## src/rtl/mdio_phy_responder.sv

```systemverilog
// Clause-22 MDIO PHY-side responder: oversampled MDC/MDIO, 32x16 register file, tristate read-back.
// Outputs update one CLK after the detected MDC rise; the bus has no backpressure, every MDC bit is consumed.
module mdio_phy_responder #(
    parameter logic [4:0]  PHY_ADDR = 5'd1,
    parameter int          PRE_LEN  = 32,
    parameter logic [15:0] PHY_ID1  = 16'h0141,
    parameter logic [15:0] PHY_ID2  = 16'h0CC2
) (
    input  logic        CLK,
    input  logic        RST_N,
    input  logic        mdc_i,
    input  logic        mdio_i,
    output logic        mdio_o,
    output logic        mdio_oe,
    output logic        wr_valid,
    output logic [4:0]  wr_regad,
    output logic [15:0] wr_data,
    output logic [7:0]  err_cnt
);
    localparam int              PW      = $clog2(PRE_LEN + 1);
    localparam logic [PW-1:0]   PRE_MAX = PW'(PRE_LEN);

    typedef enum logic [2:0] {
        S_PRE, S_ST1, S_OP, S_PHYAD, S_REGAD, S_TA, S_DATA
    } state_t;

    state_t        state;
    logic [2:0]    mdc_sync;
    logic [1:0]    mdio_sync;
    logic          mdc_rise;
    logic          bit_in;
    logic [PW-1:0] pre_cnt;
    logic [3:0]    bit_cnt;
    logic          op_b0;
    logic          is_rd;
    logic          drive;
    logic [4:0]    phyad;
    logic [4:0]    regad;
    logic [15:0]   shreg;
    logic [15:0]   rf [32];
    logic          addr_hit;
    logic [15:0]   wdata;

    // mdc_sync[2] is the previous synchronized MDC, used only for edge detection.
    always_ff @(posedge CLK or negedge RST_N) begin
        if (!RST_N) begin
            mdc_sync  <= '0;
            mdio_sync <= '0;
        end else begin
            mdc_sync  <= {mdc_sync[1:0], mdc_i};
            mdio_sync <= {mdio_sync[0], mdio_i};
        end
    end

    assign mdc_rise = mdc_sync[1] & ~mdc_sync[2];
    assign bit_in   = mdio_sync[1];
    assign addr_hit = (phyad == PHY_ADDR);
    assign wdata    = {shreg[14:0], bit_in};

    always_ff @(posedge CLK or negedge RST_N) begin
        if (!RST_N) begin
            state    <= S_PRE;
            pre_cnt  <= '0;
            bit_cnt  <= '0;
            op_b0    <= 1'b0;
            is_rd    <= 1'b0;
            drive    <= 1'b0;
            phyad    <= '0;
            regad    <= '0;
            shreg    <= '0;
            mdio_o   <= 1'b1;
            mdio_oe  <= 1'b0;
            wr_valid <= 1'b0;
            wr_regad <= '0;
            wr_data  <= '0;
            err_cnt  <= '0;
            for (int i = 0; i < 32; i++)
                rf[i] <= (i == 2) ? PHY_ID1 : (i == 3) ? PHY_ID2 : 16'h0000;
        end else begin
            wr_valid <= 1'b0;
            if (mdc_rise) begin
                case (state)
                    S_PRE: begin
                        if (bit_in) begin
                            if (pre_cnt != PRE_MAX)
                                pre_cnt <= pre_cnt + PW'(1);
                        end else begin
                            if (pre_cnt == PRE_MAX)
                                state <= S_ST1;
                            pre_cnt <= '0;
                        end
                    end
                    S_ST1: begin
                        bit_cnt <= '0;
                        if (bit_in) begin
                            state <= S_OP;
                        end else begin
                            state <= S_PRE;
                            if (err_cnt != 8'hFF)
                                err_cnt <= err_cnt + 8'd1;
                        end
                    end
                    S_OP: begin
                        op_b0 <= bit_in;
                        if (bit_cnt == 4'd1) begin
                            bit_cnt <= '0;
                            if (op_b0 != bit_in) begin
                                is_rd <= op_b0;
                                state <= S_PHYAD;
                            end else begin
                                state <= S_PRE;
                                if (err_cnt != 8'hFF)
                                    err_cnt <= err_cnt + 8'd1;
                            end
                        end else begin
                            bit_cnt <= bit_cnt + 4'd1;
                        end
                    end
                    S_PHYAD: begin
                        phyad <= {phyad[3:0], bit_in};
                        if (bit_cnt == 4'd4) begin
                            bit_cnt <= '0;
                            state   <= S_REGAD;
                        end else begin
                            bit_cnt <= bit_cnt + 4'd1;
                        end
                    end
                    S_REGAD: begin
                        regad <= {regad[3:0], bit_in};
                        if (bit_cnt == 4'd4) begin
                            bit_cnt <= '0;
                            state   <= S_TA;
                        end else begin
                            bit_cnt <= bit_cnt + 4'd1;
                        end
                    end
                    S_TA: begin
                        // First TA edge: drive 0 for the second TA bit window.
                        if (bit_cnt == 4'd0) begin
                            bit_cnt <= 4'd1;
                            drive   <= is_rd && addr_hit;
                            if (is_rd && addr_hit) begin
                                mdio_oe <= 1'b1;
                                mdio_o  <= 1'b0;
                            end
                        end else begin
                            bit_cnt <= '0;
                            state   <= S_DATA;
                            shreg   <= rf[regad];
                            if (drive)
                                mdio_o <= rf[regad][15];
                        end
                    end
                    S_DATA: begin
                        shreg <= wdata;
                        if (drive)
                            mdio_o <= shreg[14];
                        if (bit_cnt == 4'd15) begin
                            state   <= S_PRE;
                            pre_cnt <= '0;
                            bit_cnt <= '0;
                            drive   <= 1'b0;
                            mdio_oe <= 1'b0;
                            mdio_o  <= 1'b1;
                            if (!is_rd && addr_hit) begin
                                wr_valid <= 1'b1;
                                wr_regad <= regad;
                                wr_data  <= wdata;
                                if (regad != 5'd2 && regad != 5'd3)
                                    rf[regad] <= wdata;
                            end
                        end else begin
                            bit_cnt <= bit_cnt + 4'd1;
                        end
                    end
                    default: state <= S_PRE;
                endcase
            end
        end
    end
endmodule

```

## config.mk

```make
export PLATFORM = asap7
export DESIGN_NAME = mdio_phy_responder
export DESIGN_NICKNAME = d
export VERILOG_FILES = /design/src/rtl/mdio_phy_responder.sv
export SDC_FILE = /design/constraint.sdc
export NUM_CORES = 1
export LEC_CHECK = 0
export BUFFER_PORTS_ARGS = -buffer_cell BUFx2_ASAP7_75t_R
export CAP_MARGIN = 25
export CORE_MARGIN = 1.2
export CORE_UTILIZATION = 45
export CORNER = TC
export DETAILED_ROUTE_END_ITERATION = 10
export PLACE_DENSITY_LB_ADDON = 0.08
export SETUP_SLACK_MARGIN = 30.0
export SLEW_MARGIN = 20
export SYNTH_ARGS = -nofsm -noshare
export SYNTH_HDL_FRONTEND = slang
export SYNTH_SLANG_ARGS = --single-unit
```

## constraint.sdc

```tcl
# times in ps, capacitances in fF
create_clock -name CLK -period 450 [get_ports CLK]
set_clock_uncertainty 5 [all_clocks]
set_input_delay 45 -clock CLK [delete_from_list [all_inputs] [get_ports CLK]]
set_output_delay 45 -clock CLK [all_outputs]
set_load 2 [all_outputs]
```

==> results of run 1 <==
critical path, cell delays in order, from the launching register on:
cell         delay, ps
DFFASRHQNx1         93
BUFx3               43
AND4x1              65
AO33x2              65
OR4x1               49
OR5x1               49
AO22x1              28
report_power, final:
part           switching, uW  internal, uW
logic                   74.3          10.3
clock network            564           588
registers               4.12           794
total                    642          1390
through the flow:
stage | instances | worst slack, ps | hold slack [ps] | total power, uW | area [um2]
floorplan | 3470 | 81.5 | 13.3 | 865 | 460
global placement | 3660 | 40.8 | 41.8 | 900 | 460
detailed placement | 3660 | 36.4 | 42.6 | 900 | 460
CTS | 3733 | 32.3 | 1.44 | 2040 | 474
global route | 3748 | 30.2 | 2.43 | 2090 | 477
finish | 3748 | 31.3 | 8.77 | 2040 | 477
cell families after synthesis:
family / Yosys count / synth area share
AO/OA/AOI/OAI: 875 / 0.224
XOR/XNOR: 7 / 0.00257
buffers and inverters: 454 / 0.0781
flip-flops: 558 / 0.485
other: 1 / 0.000100
AND/OR/NAND/NOR: 1018 / 0.211
registers in the layout, summed over array words and instances (netlist names), 4 cells and up:
signal	count
wr_regad	5
phyad	5
regad	5
err_cnt	8
shreg	15
bit_cnt	4
pre_cnt	6
wr_data	16
rf	480
cells in the mapped netlist (7+ instances only):
master / n / area share
DFFASRHQNx1: 558 / 0.49
NAND2x1: 549 / 0.11
OA21x2: 346 / 0.081
AOI21x1: 228 / 0.061
INVx1: 189 / 0.019
BUFx2: 174 / 0.029
AND2x2: 144 / 0.029
OA211x2: 128 / 0.034
AND3x1: 118 / 0.024
OR3x1: 55 / 0.011
AO21x1: 50 / 0.010
OAI21x1: 47 / 0.013
OR2x2: 39 / 0.0078
BUFx3: 36 / 0.0072
OR4x1: 36 / 0.0084
BUFx6f: 27 / 0.0090
AND4x1: 26 / 0.0061
AO33x2: 25 / 0.0084
BUFx12f: 20 / 0.012
AO22x1: 18 / 0.0054
OR5x1: 15 / 0.0040
NOR2x1: 11 / 0.0022
AO32x1: 10 / 0.0027
OAI22x1: 8 / 0.0027
NAND2x2: 7 / 0.0023
XNOR2x2: 7 / 0.0026
how the worst max path moves through the flow:
stage | start | end | slack, ps | cells after the start
final | regad[3] | shreg[3] | 31 | 6
after global routing | bit_cnt[2] | rf[178] | 30 | 8
after CTS | regad[3] | shreg[3] | 32 | 6
after detailed placement | bit_cnt[2] | rf[50] | 36 | 7
after global placement | bit_cnt[2] | rf[50] | 41 | 7
after floorplan | bit_cnt[0] | rf[445] | 82 | 8
metal layers:
metal / global-route usage / share of wire
M2: 0.317 / 0.37
M6: 0.00203 / 0.0021
M3: 0.267 / 0.50
M4: 0.0245 / 0.10
M7: 0 / 0
M5: 0.0176 / 0.018
cell type report:
| type | instances | area (um2) |
|---|---|---|
| Tie cell | 558 | 24.4 |
| Inverter | 192 | 8.56 |
| Timing Repair Buffer | 192 | 19.2 |
| Clock inverter | 15 | 1.74 |
| Tap cell | 286 | 8.34 |
| Sequential cell | 558 | 212 |
| Clock buffer | 47 | 12.3 |
| Multi-Input combinational cell | 1900 | 191 |
| Fill cell | 5019 | 479 |
timing repair:
| action | 4_1_cts | 5_1_grt |
|---|---|---|
| endpoints found under the hold margin | 45 | 0 |
| setup buffers | 0 | 13 |
| hold buffers | 11 | 0 |
| setup endpoints to repair | 0 | 242 |
| resized for setup | 0 | 11 |
==> run_results.csv, run 1 <==
group,metric,value,unit
setup_path,crit_fanout,13,
drt,initialDrtViolationCount,766,
yosys,ys_async_sr_fraction,1.00,
clock_network,clkSinkCount,558,
floorplanning,ios,36,
setup_path,crit_type,"reg -> reg",
clock_network,clockRootBuffer,"BUFx8",
drt,vias,31147,
yosys,ys.flop_type,"DFFASRHQNx1",
drt,ant_nets,0,
floorplanning,placementRows,114,
yosys,yosysUniqueCellTypes,40,
job,cap_violations,0,
yosys,ys_ff_latch,558,
drt,post_drt_wl_per_cell,3.26,um
place,portBuffers,35,
yosys,syn_avg_cell_area,0.150,um2
layout,syn2layout_area_growth,9.29,%
drt,drt_wl_total,12.2,mm
timing,period_minus_slack,419,ps
clock_network,clk_latency,101,ps
place,dp_hpwl,8.09,mm
clock_network,ctsLongestPathBuffers,3,
global_route,grt_max_degree,84,
layout,final_cell_mix,"DFFASRHQNx1, TIEHIx1, NAND2x1",
yosys,syn_inst,2913,
floorplanning,die_w,33.5,um
timing,period_share,0.931,
hold_path,hold_start,"mdio_i",
floorplanning,start_util,0.456,
drt,m2_length,4.58,mm
yosys,ys_seq_area_frac,0.485,
timing,slew_headroom,0.376,
timing,drv_slew,0,
layout,num_antenna_cells,0,
global_route,grtUsageTotal,0.129,
power_and_ir_drop,vdd_ir_drop_max,4.05,mV
setup_path,cp-start-kind,"flip-flop",
drt,m4RoutedLength,1.25,mm
layout,post-route-util,0.499,
drt,detail_route.first_pass.iterations,5,
outcome,status,"finished, final reports clean",
yosys,yosys_warnings,1,
hold_path,min_path_cells,5,
drt,vias_per_cell,8.31,
clock_network,clkTransAtPathRegs,18,ps
drt,route.m3.wl,6.15,mm
yosys,syn-cell-area,436,um2
setup_path,cp_data_arrival_time,502,ps
setup_path,end_kind,"flip-flop",
timing,worst_pin_slew,200,ps
timing,finalSetupViolCount,0,
timing,rsz0062_at_grt,"true",
hold_path,holdPathEnd,"mdio_sync[0]",
global_route,grt_pass1_wl,17.5,mm
timing,hold_viol,0,
clock_network,cts_max_level,2,
setup_path,r2r_cells,6,
timing,max_freq,2390,MHz
layout,nNetsFinal,3440,
setup_path,r2r_start,"regad[3]",
floorplanning,core-area,956,um2
power_and_ir_drop,p_leak,0.405,uW
power_and_ir_drop,powerDensity,4270,nW/um2
global_route,gr-total-overflow,0,
setup_path,crit_required,534,ps
layout,layout-drive-gt1-share,0.282,
timing,fin_setup_tns,0,ps
clock_network,numCtsBuffers,34,
setup_path,r2r-end,"shreg[3]",
place,gp_congestion,0.620,
setup_path,reg2reg_slack,31,ps
floorplanning,die_h,33.5,um
drt,drcViolationCount,0,
global_route,grt_pass1_vias,26429,
floorplanning,die_area,1120,um2
hold_path,hold_class,"in -> reg",
clock_network,cts_tree,"done",
Power figures use the tool's default switching activity.
==> run 2: changes to the inputs <==
CAP_MARGIN = not set   (was 25)
REMOVE_ABC_BUFFERS = 1   (was not set)
==> run 2 against run 1 <==
  * Final cell count fell by 0.40%
  * Wire length is 0.40% lower
  * Critical path depth rose by 2
  * Critical endpoint is now rf[273]
  * Worst hold slack got worse by 5.6 ps
  * Sequential cell count did not move
  * Non-clock buffer count shrank 12
==> run_results.csv, run 2 (synthesis gave the netlist of run 1 again) <==
group,metric,value,unit
floorplanning,die_w,33.5,um
place,gp_congestion,0.622,
drt,post_drt_wl_per_cell,3.26,um
clock_network,clk_latency,97,ps
setup_path,crit_fanout,40,
layout,final_cell_mix,"DFFASRHQNx1, TIEHIx1, NAND2x1",
global_route,grt_pass1_wl,17.4,mm
setup_path,crit_family,"simple AND/OR/NAND/NOR gates",
timing,hold_viol,0,
floorplanning,placementRows,114,
timing,fin_setup_tns,0,ps
global_route,grt_max_degree,87,
power_and_ir_drop,powerDensity,4290,nW/um2
setup_path,cp-start-kind,"flip-flop",
place,post_dp_cell_area,460,um2
drt,vias_per_cell,8.30,
floorplanning,start_util,0.456,
layout,nNetsFinal,3428,
setup_path,cp_data_arrival_time,495,ps
power_and_ir_drop,total_power,2040,uW
drt,drt_wl_total,12.2,mm
clock_network,cts_tree,"done",
setup_path,end_kind,"flip-flop",
job,cap_violations,0,
setup_path,cp_slowest_stage_delay,65,ps
drt,vias,31000,
layout,layout-drive-gt1-share,0.282,
clock_network,clockRootBuffer,"BUFx8",
setup_path,crit_path_top_delay_cell,"DFFASRHQNx1",
drt,detail_route.first_pass.iterations,5,
timing,finalSetupViolCount,0,
power_and_ir_drop,p_leak,0.407,uW
layout,num_antenna_cells,0,
timing,period_minus_slack,417,ps
layout,syn2layout_area_growth,9.23,%
drt,drcViolationCount,0,
timing,period_share,0.928,
timing,worst_hold_slack,3.19,ps
floorplanning,core-area,956,um2
timing,max_freq,2400,MHz
clock_network,cts_max_level,2,
clock_network,clkSinkCount,558,
setup_path,critPathBufInv,2,
place,portBuffers,35,
setup_path,crit_chain,"OR3x1 > NOR2x1 > AND5x2 > AND4x1 > BUFx6f > BUFx4f > AND3x1 > AOI21x1",
timing,worst_pin_slew,277,ps
layout,largestRegisters,"rf x480, wr_data x16, shreg x15",
hold_path,hold_class,"in -> async",
setup_path,crit_required,528,ps
layout,fill_cells,4913,
clock_network,ctsLongestPathBuffers,3,
outcome,status,"finished, final reports clean",
layout,largest_register,"rf",
global_route,grt_pass1_vias,26222,
floorplanning,die_area,1120,um2
global_route,gr-total-overflow,0,
timing,drv_slew,0,
drt,ant_nets,0,
clock_network,numCtsBuffers,34,
drt,initialDrtViolationCount,981,
timing,rsz0062_at_grt,"true",
global_route,grtUsageTotal,0.127,
floorplanning,ios,36,
layout,fin_area,476,um2
timing,slew_headroom,0.136,
setup_path,crit_type,"reg -> reg",
layout,largest_register_ffs,480,
floorplanning,die_h,33.5,um
clock_network,clkTransAtPathRegs,16,ps
power_and_ir_drop,vdd_ir_drop_max,3.05,mV
place,dp_hpwl,8.25,mm
run 2: changes by cell type in the layout (fill, tap and decap cells not counted), sizes merged:
cell and change:
INV -4, CKINVDC -1, BUF -10
run 2: stage by stage:
step                      utilization  setup slack [ps]  instances
final                           0.498              32.5       3733
after global routing            0.498              26.4       3733
after CTS                       0.497              31.0       3726
after detailed placement        0.481              22.3       3649
after global placement          0.481              27.5       3649
after floorplan                     -             -1785       3208
run 2: power breakdown:
part           total, uW  internal, uW  leakage, uW  switching (uW)
Combinational       82.8          8.95        0.307            73.6
Sequential           799           795       0.0783            4.16
Clock               1160           614       0.0212             546
run 2: path summary, 6_finish.rpt:
path,depth (start not counted),start,endpoint,slack (ps)
worst max-delay path,8,bit_cnt[2],rf[273],33
worst min-delay path,4,RST_N,rf[195],3
worst max register to register,8,bit_cnt[2],rf[273],33
worst min register to register,1,mdc_sync[0],mdc_sync[1],34
max in group asynchronous,4,RST_N,mdio_o,276
min in group CLK,5,mdio_i,mdio_sync[0],12
run 2: what timing repair did:
| action | in CTS | in global routing |
|---|---|---|
| hold buffers | 11 | 0 |
| gates resized for setup | 4 | 22 |
| setup buffers | 7 | 7 |
| endpoints found under the setup margin | 35 | 277 |
| gates cloned | 0 | 0 |
| pin swaps | 3 | 7 |
| endpoints found under the hold margin | 44 | 0 |
run 2: area by class of cell:
| cell class | instances | area, um2 | share of cell area |
|---|---|---|---|
| Sequential cell | 558 | 212 | 0.444 |
| Multi-Input combinational cell | 1900 | 191 | 0.400 |
| Tie cell | 558 | 24.4 | 0.0512 |
| Timing Repair Buffer | 180 | 18.9 | 0.0396 |
| Clock buffer | 49 | 13.0 | 0.0272 |
| Inverter | 192 | 8.59 | 0.0180 |
| Tap cell | 286 | 8.34 | 0.0175 |
| Clock inverter | 10 | 0.904 | 0.00190 |
run 2: worst reg2reg max path: stages (launching register included):
cell and delay, ps:
DFFASRHQNx1 65, OR3x1 43, NOR2x1 39, AND5x2 56, AND4x1 44, BUFx6f 37
BUFx4f 62, AND3x1 43, AOI21x1 11
run 2: routing by layer:
metal / vias up / wire length (um) / GRT usage
M2: 18241 / 4450 / 0.313
M1: 10290 / - / -
M3: 2315 / 6040 / 0.262
M7: - / 0 / 0
M6: 0 / 4 / 0
M5: 7 / 189 / 0.0148
M4: 147 / 1490 / 0.0341
==> run 3: changes to the inputs <==
CORE_MARGIN = 1.5   (was 1.2)
==> run 3 against run 2 <==
  * First-iteration DRC count shrank 3.7%
  * Sequential cell count is the same
  * Worst hold slack gained 4.9 ps
  * Non-clock buffer count grew 13
  * Register-to-register slack is essentially flat
==> run_results.csv, run 3 (synthesis gave the netlist of run 1 again) <==
group,metric,value,unit
outcome,status,"finished, final reports clean",
timing,finalSetupViolCount,0,
setup_path,end_kind,"flip-flop",
place,post_dp_cell_area,461,um2
timing,fin_setup_tns,0,ps
layout,fin_area,477,um2
drt,m4RoutedLength,1.49,mm
drt,m2_length,4.65,mm
layout,layout-drive-gt1-share,0.283,
clock_network,numCtsBuffers,35,
layout,final_cell_mix,"DFFASRHQNx1, TIEHIx1, NAND2x1",
job,cap_violations,0,
timing,period_share,0.931,
layout,largest_register,"rf",
setup_path,crit_fanout,9,
layout,fill_cells,4838,
layout,nNetsFinal,3442,
layout,syn2layout_area_growth,9.49,%
global_route,gr-total-overflow,0,
timing,hold_viol,0,
floorplanning,die_area,1160,um2
global_route,grt_pass1_vias,26347,
drt,top_layer,"M6",
drt,post_drt_wl_per_cell,3.26,um
clock_network,clockRootBuffer,"BUFx8",
power_and_ir_drop,powerDensity,4310,nW/um2
power_and_ir_drop,vdd_ir_drop_max,3.96,mV
setup_path,cp_data_arrival_time,501,ps
floorplanning,core-area,957,um2
global_route,grt_pass1_wl,17.4,mm
place,dp_hpwl,8.26,mm
setup_path,crit_required,532,ps
clock_network,cts_max_level,2,
layout,instances_no_fill,3748,
layout,largest_register_ffs,480,
layout,post-route-util,0.499,
global_route,grt_max_degree,139,
layout,num_antenna_cells,0,
setup_path,cp-start-kind,"flip-flop",
power_and_ir_drop,p_leak,0.407,uW
floorplanning,ios,36,
hold_path,hold_class,"in -> async",
timing,drv_slew,0,
floorplanning,die_h,34.1,um
global_route,grtUsageTotal,0.123,
timing,worst_pin_slew,214,ps
clock_network,cts_tree,"done",
drt,drcViolationCount,0,
drt,ant_nets,0,
drt,initialDrtViolationCount,945,
clock_network,ctsLongestPathBuffers,3,
timing,max_freq,2390,MHz
drt,route.m3.wl,5.90,mm
drt,vias,31196,
floorplanning,die_w,34.1,um
floorplanning,placementRows,114,
clock_network,clkSinkCount,558,
place,dp_slack,23.7,ps
clock_network,clk_latency,98,ps
layout,largestRegisters,"rf x480, wr_data x16, shreg x15",
drt,drt_wl_total,12.2,mm
timing,slew_headroom,0.332,
place,gp_congestion,0.607,
drt,detail_route.first_pass.iterations,4,
place,portBuffers,35,
timing,period_minus_slack,419,ps
floorplanning,start_util,0.456,
timing,setup_slack,31.2,ps
setup_path,crit_type,"reg -> reg",
clock_network,clkTransAtPathRegs,18,ps
timing,rsz0062_at_grt,"true",
place,dp.cells,3669,
drt,vias_per_cell,8.32,
## run 3: path summary, 6_finish.rpt
path,slack (ps),cells after the start,endpoint,start
setup / recovery,31,7,shreg[14],regad[2]
hold / removal,8,4,rf[295],RST_N
setup reg to reg,31,7,shreg[14],regad[2]
hold reg to reg,39,1,mdc_sync[1],mdc_sync[0]
max in group asynchronous,291,5,rf[444],RST_N
min in group CLK,11,5,mdc_sync[0],mdc_i
## run 3: where the power goes
group / switching [uW] / internal [uW]
logic: 74.0 / 11.5
clock network: 544 / 627
registers: 4.15 / 795
total: 622 / 1430
## run 3: layer usage
metal,up-vias,global-route usage
M1,10319,-
M2,18433,0.314
M3,2289,0.245
M4,153,0.0302
M5,2,0.0143
M6,0,0
M7,-,0
## run 3: area by class of cell
class                           count  area [um2]  share of cell area
Clock buffer                       52        13.4              0.0281
Clock inverter                      9       0.744             0.00156
Inverter                          192        8.54              0.0179
Multi-Input combinational cell   1900         191               0.399
Sequential cell                   558         212               0.443
Tap cell                          286        8.34              0.0175
Tie cell                          558        24.4              0.0511
Timing Repair Buffer              193        19.8              0.0415
## run 3: worst max-delay path, cell delays in order (launching register included)
cell,delay [ps]
DFFASRHQNx1,83
INVx1,46
AND4x1,54
BUFx6f,35
OA211x2,40
OR4x1,59
OR5x1,51
AO22x1,28
## run 3: per-stage QoR
| stage | hold slack, ps | power, uW |
|---|---|---|
| 2_1_floorplan | 13.3 | 864 |
| 3_3_place_gp | 41.8 | 901 |
| 3_5_place_dp | 41.9 | 901 |
| 4_1_cts | 2.11 | 2060 |
| 5_1_grt | 1.55 | 2110 |
| 6_report | 8.10 | 2060 |
## run 3: repair_timing
action                     CTS  global route
gates cloned                 0             2
setup endpoints to repair   27           117
pin swaps                    0             6
setup buffers                1             3
hold endpoints to repair    64             0
hold buffers                11             0
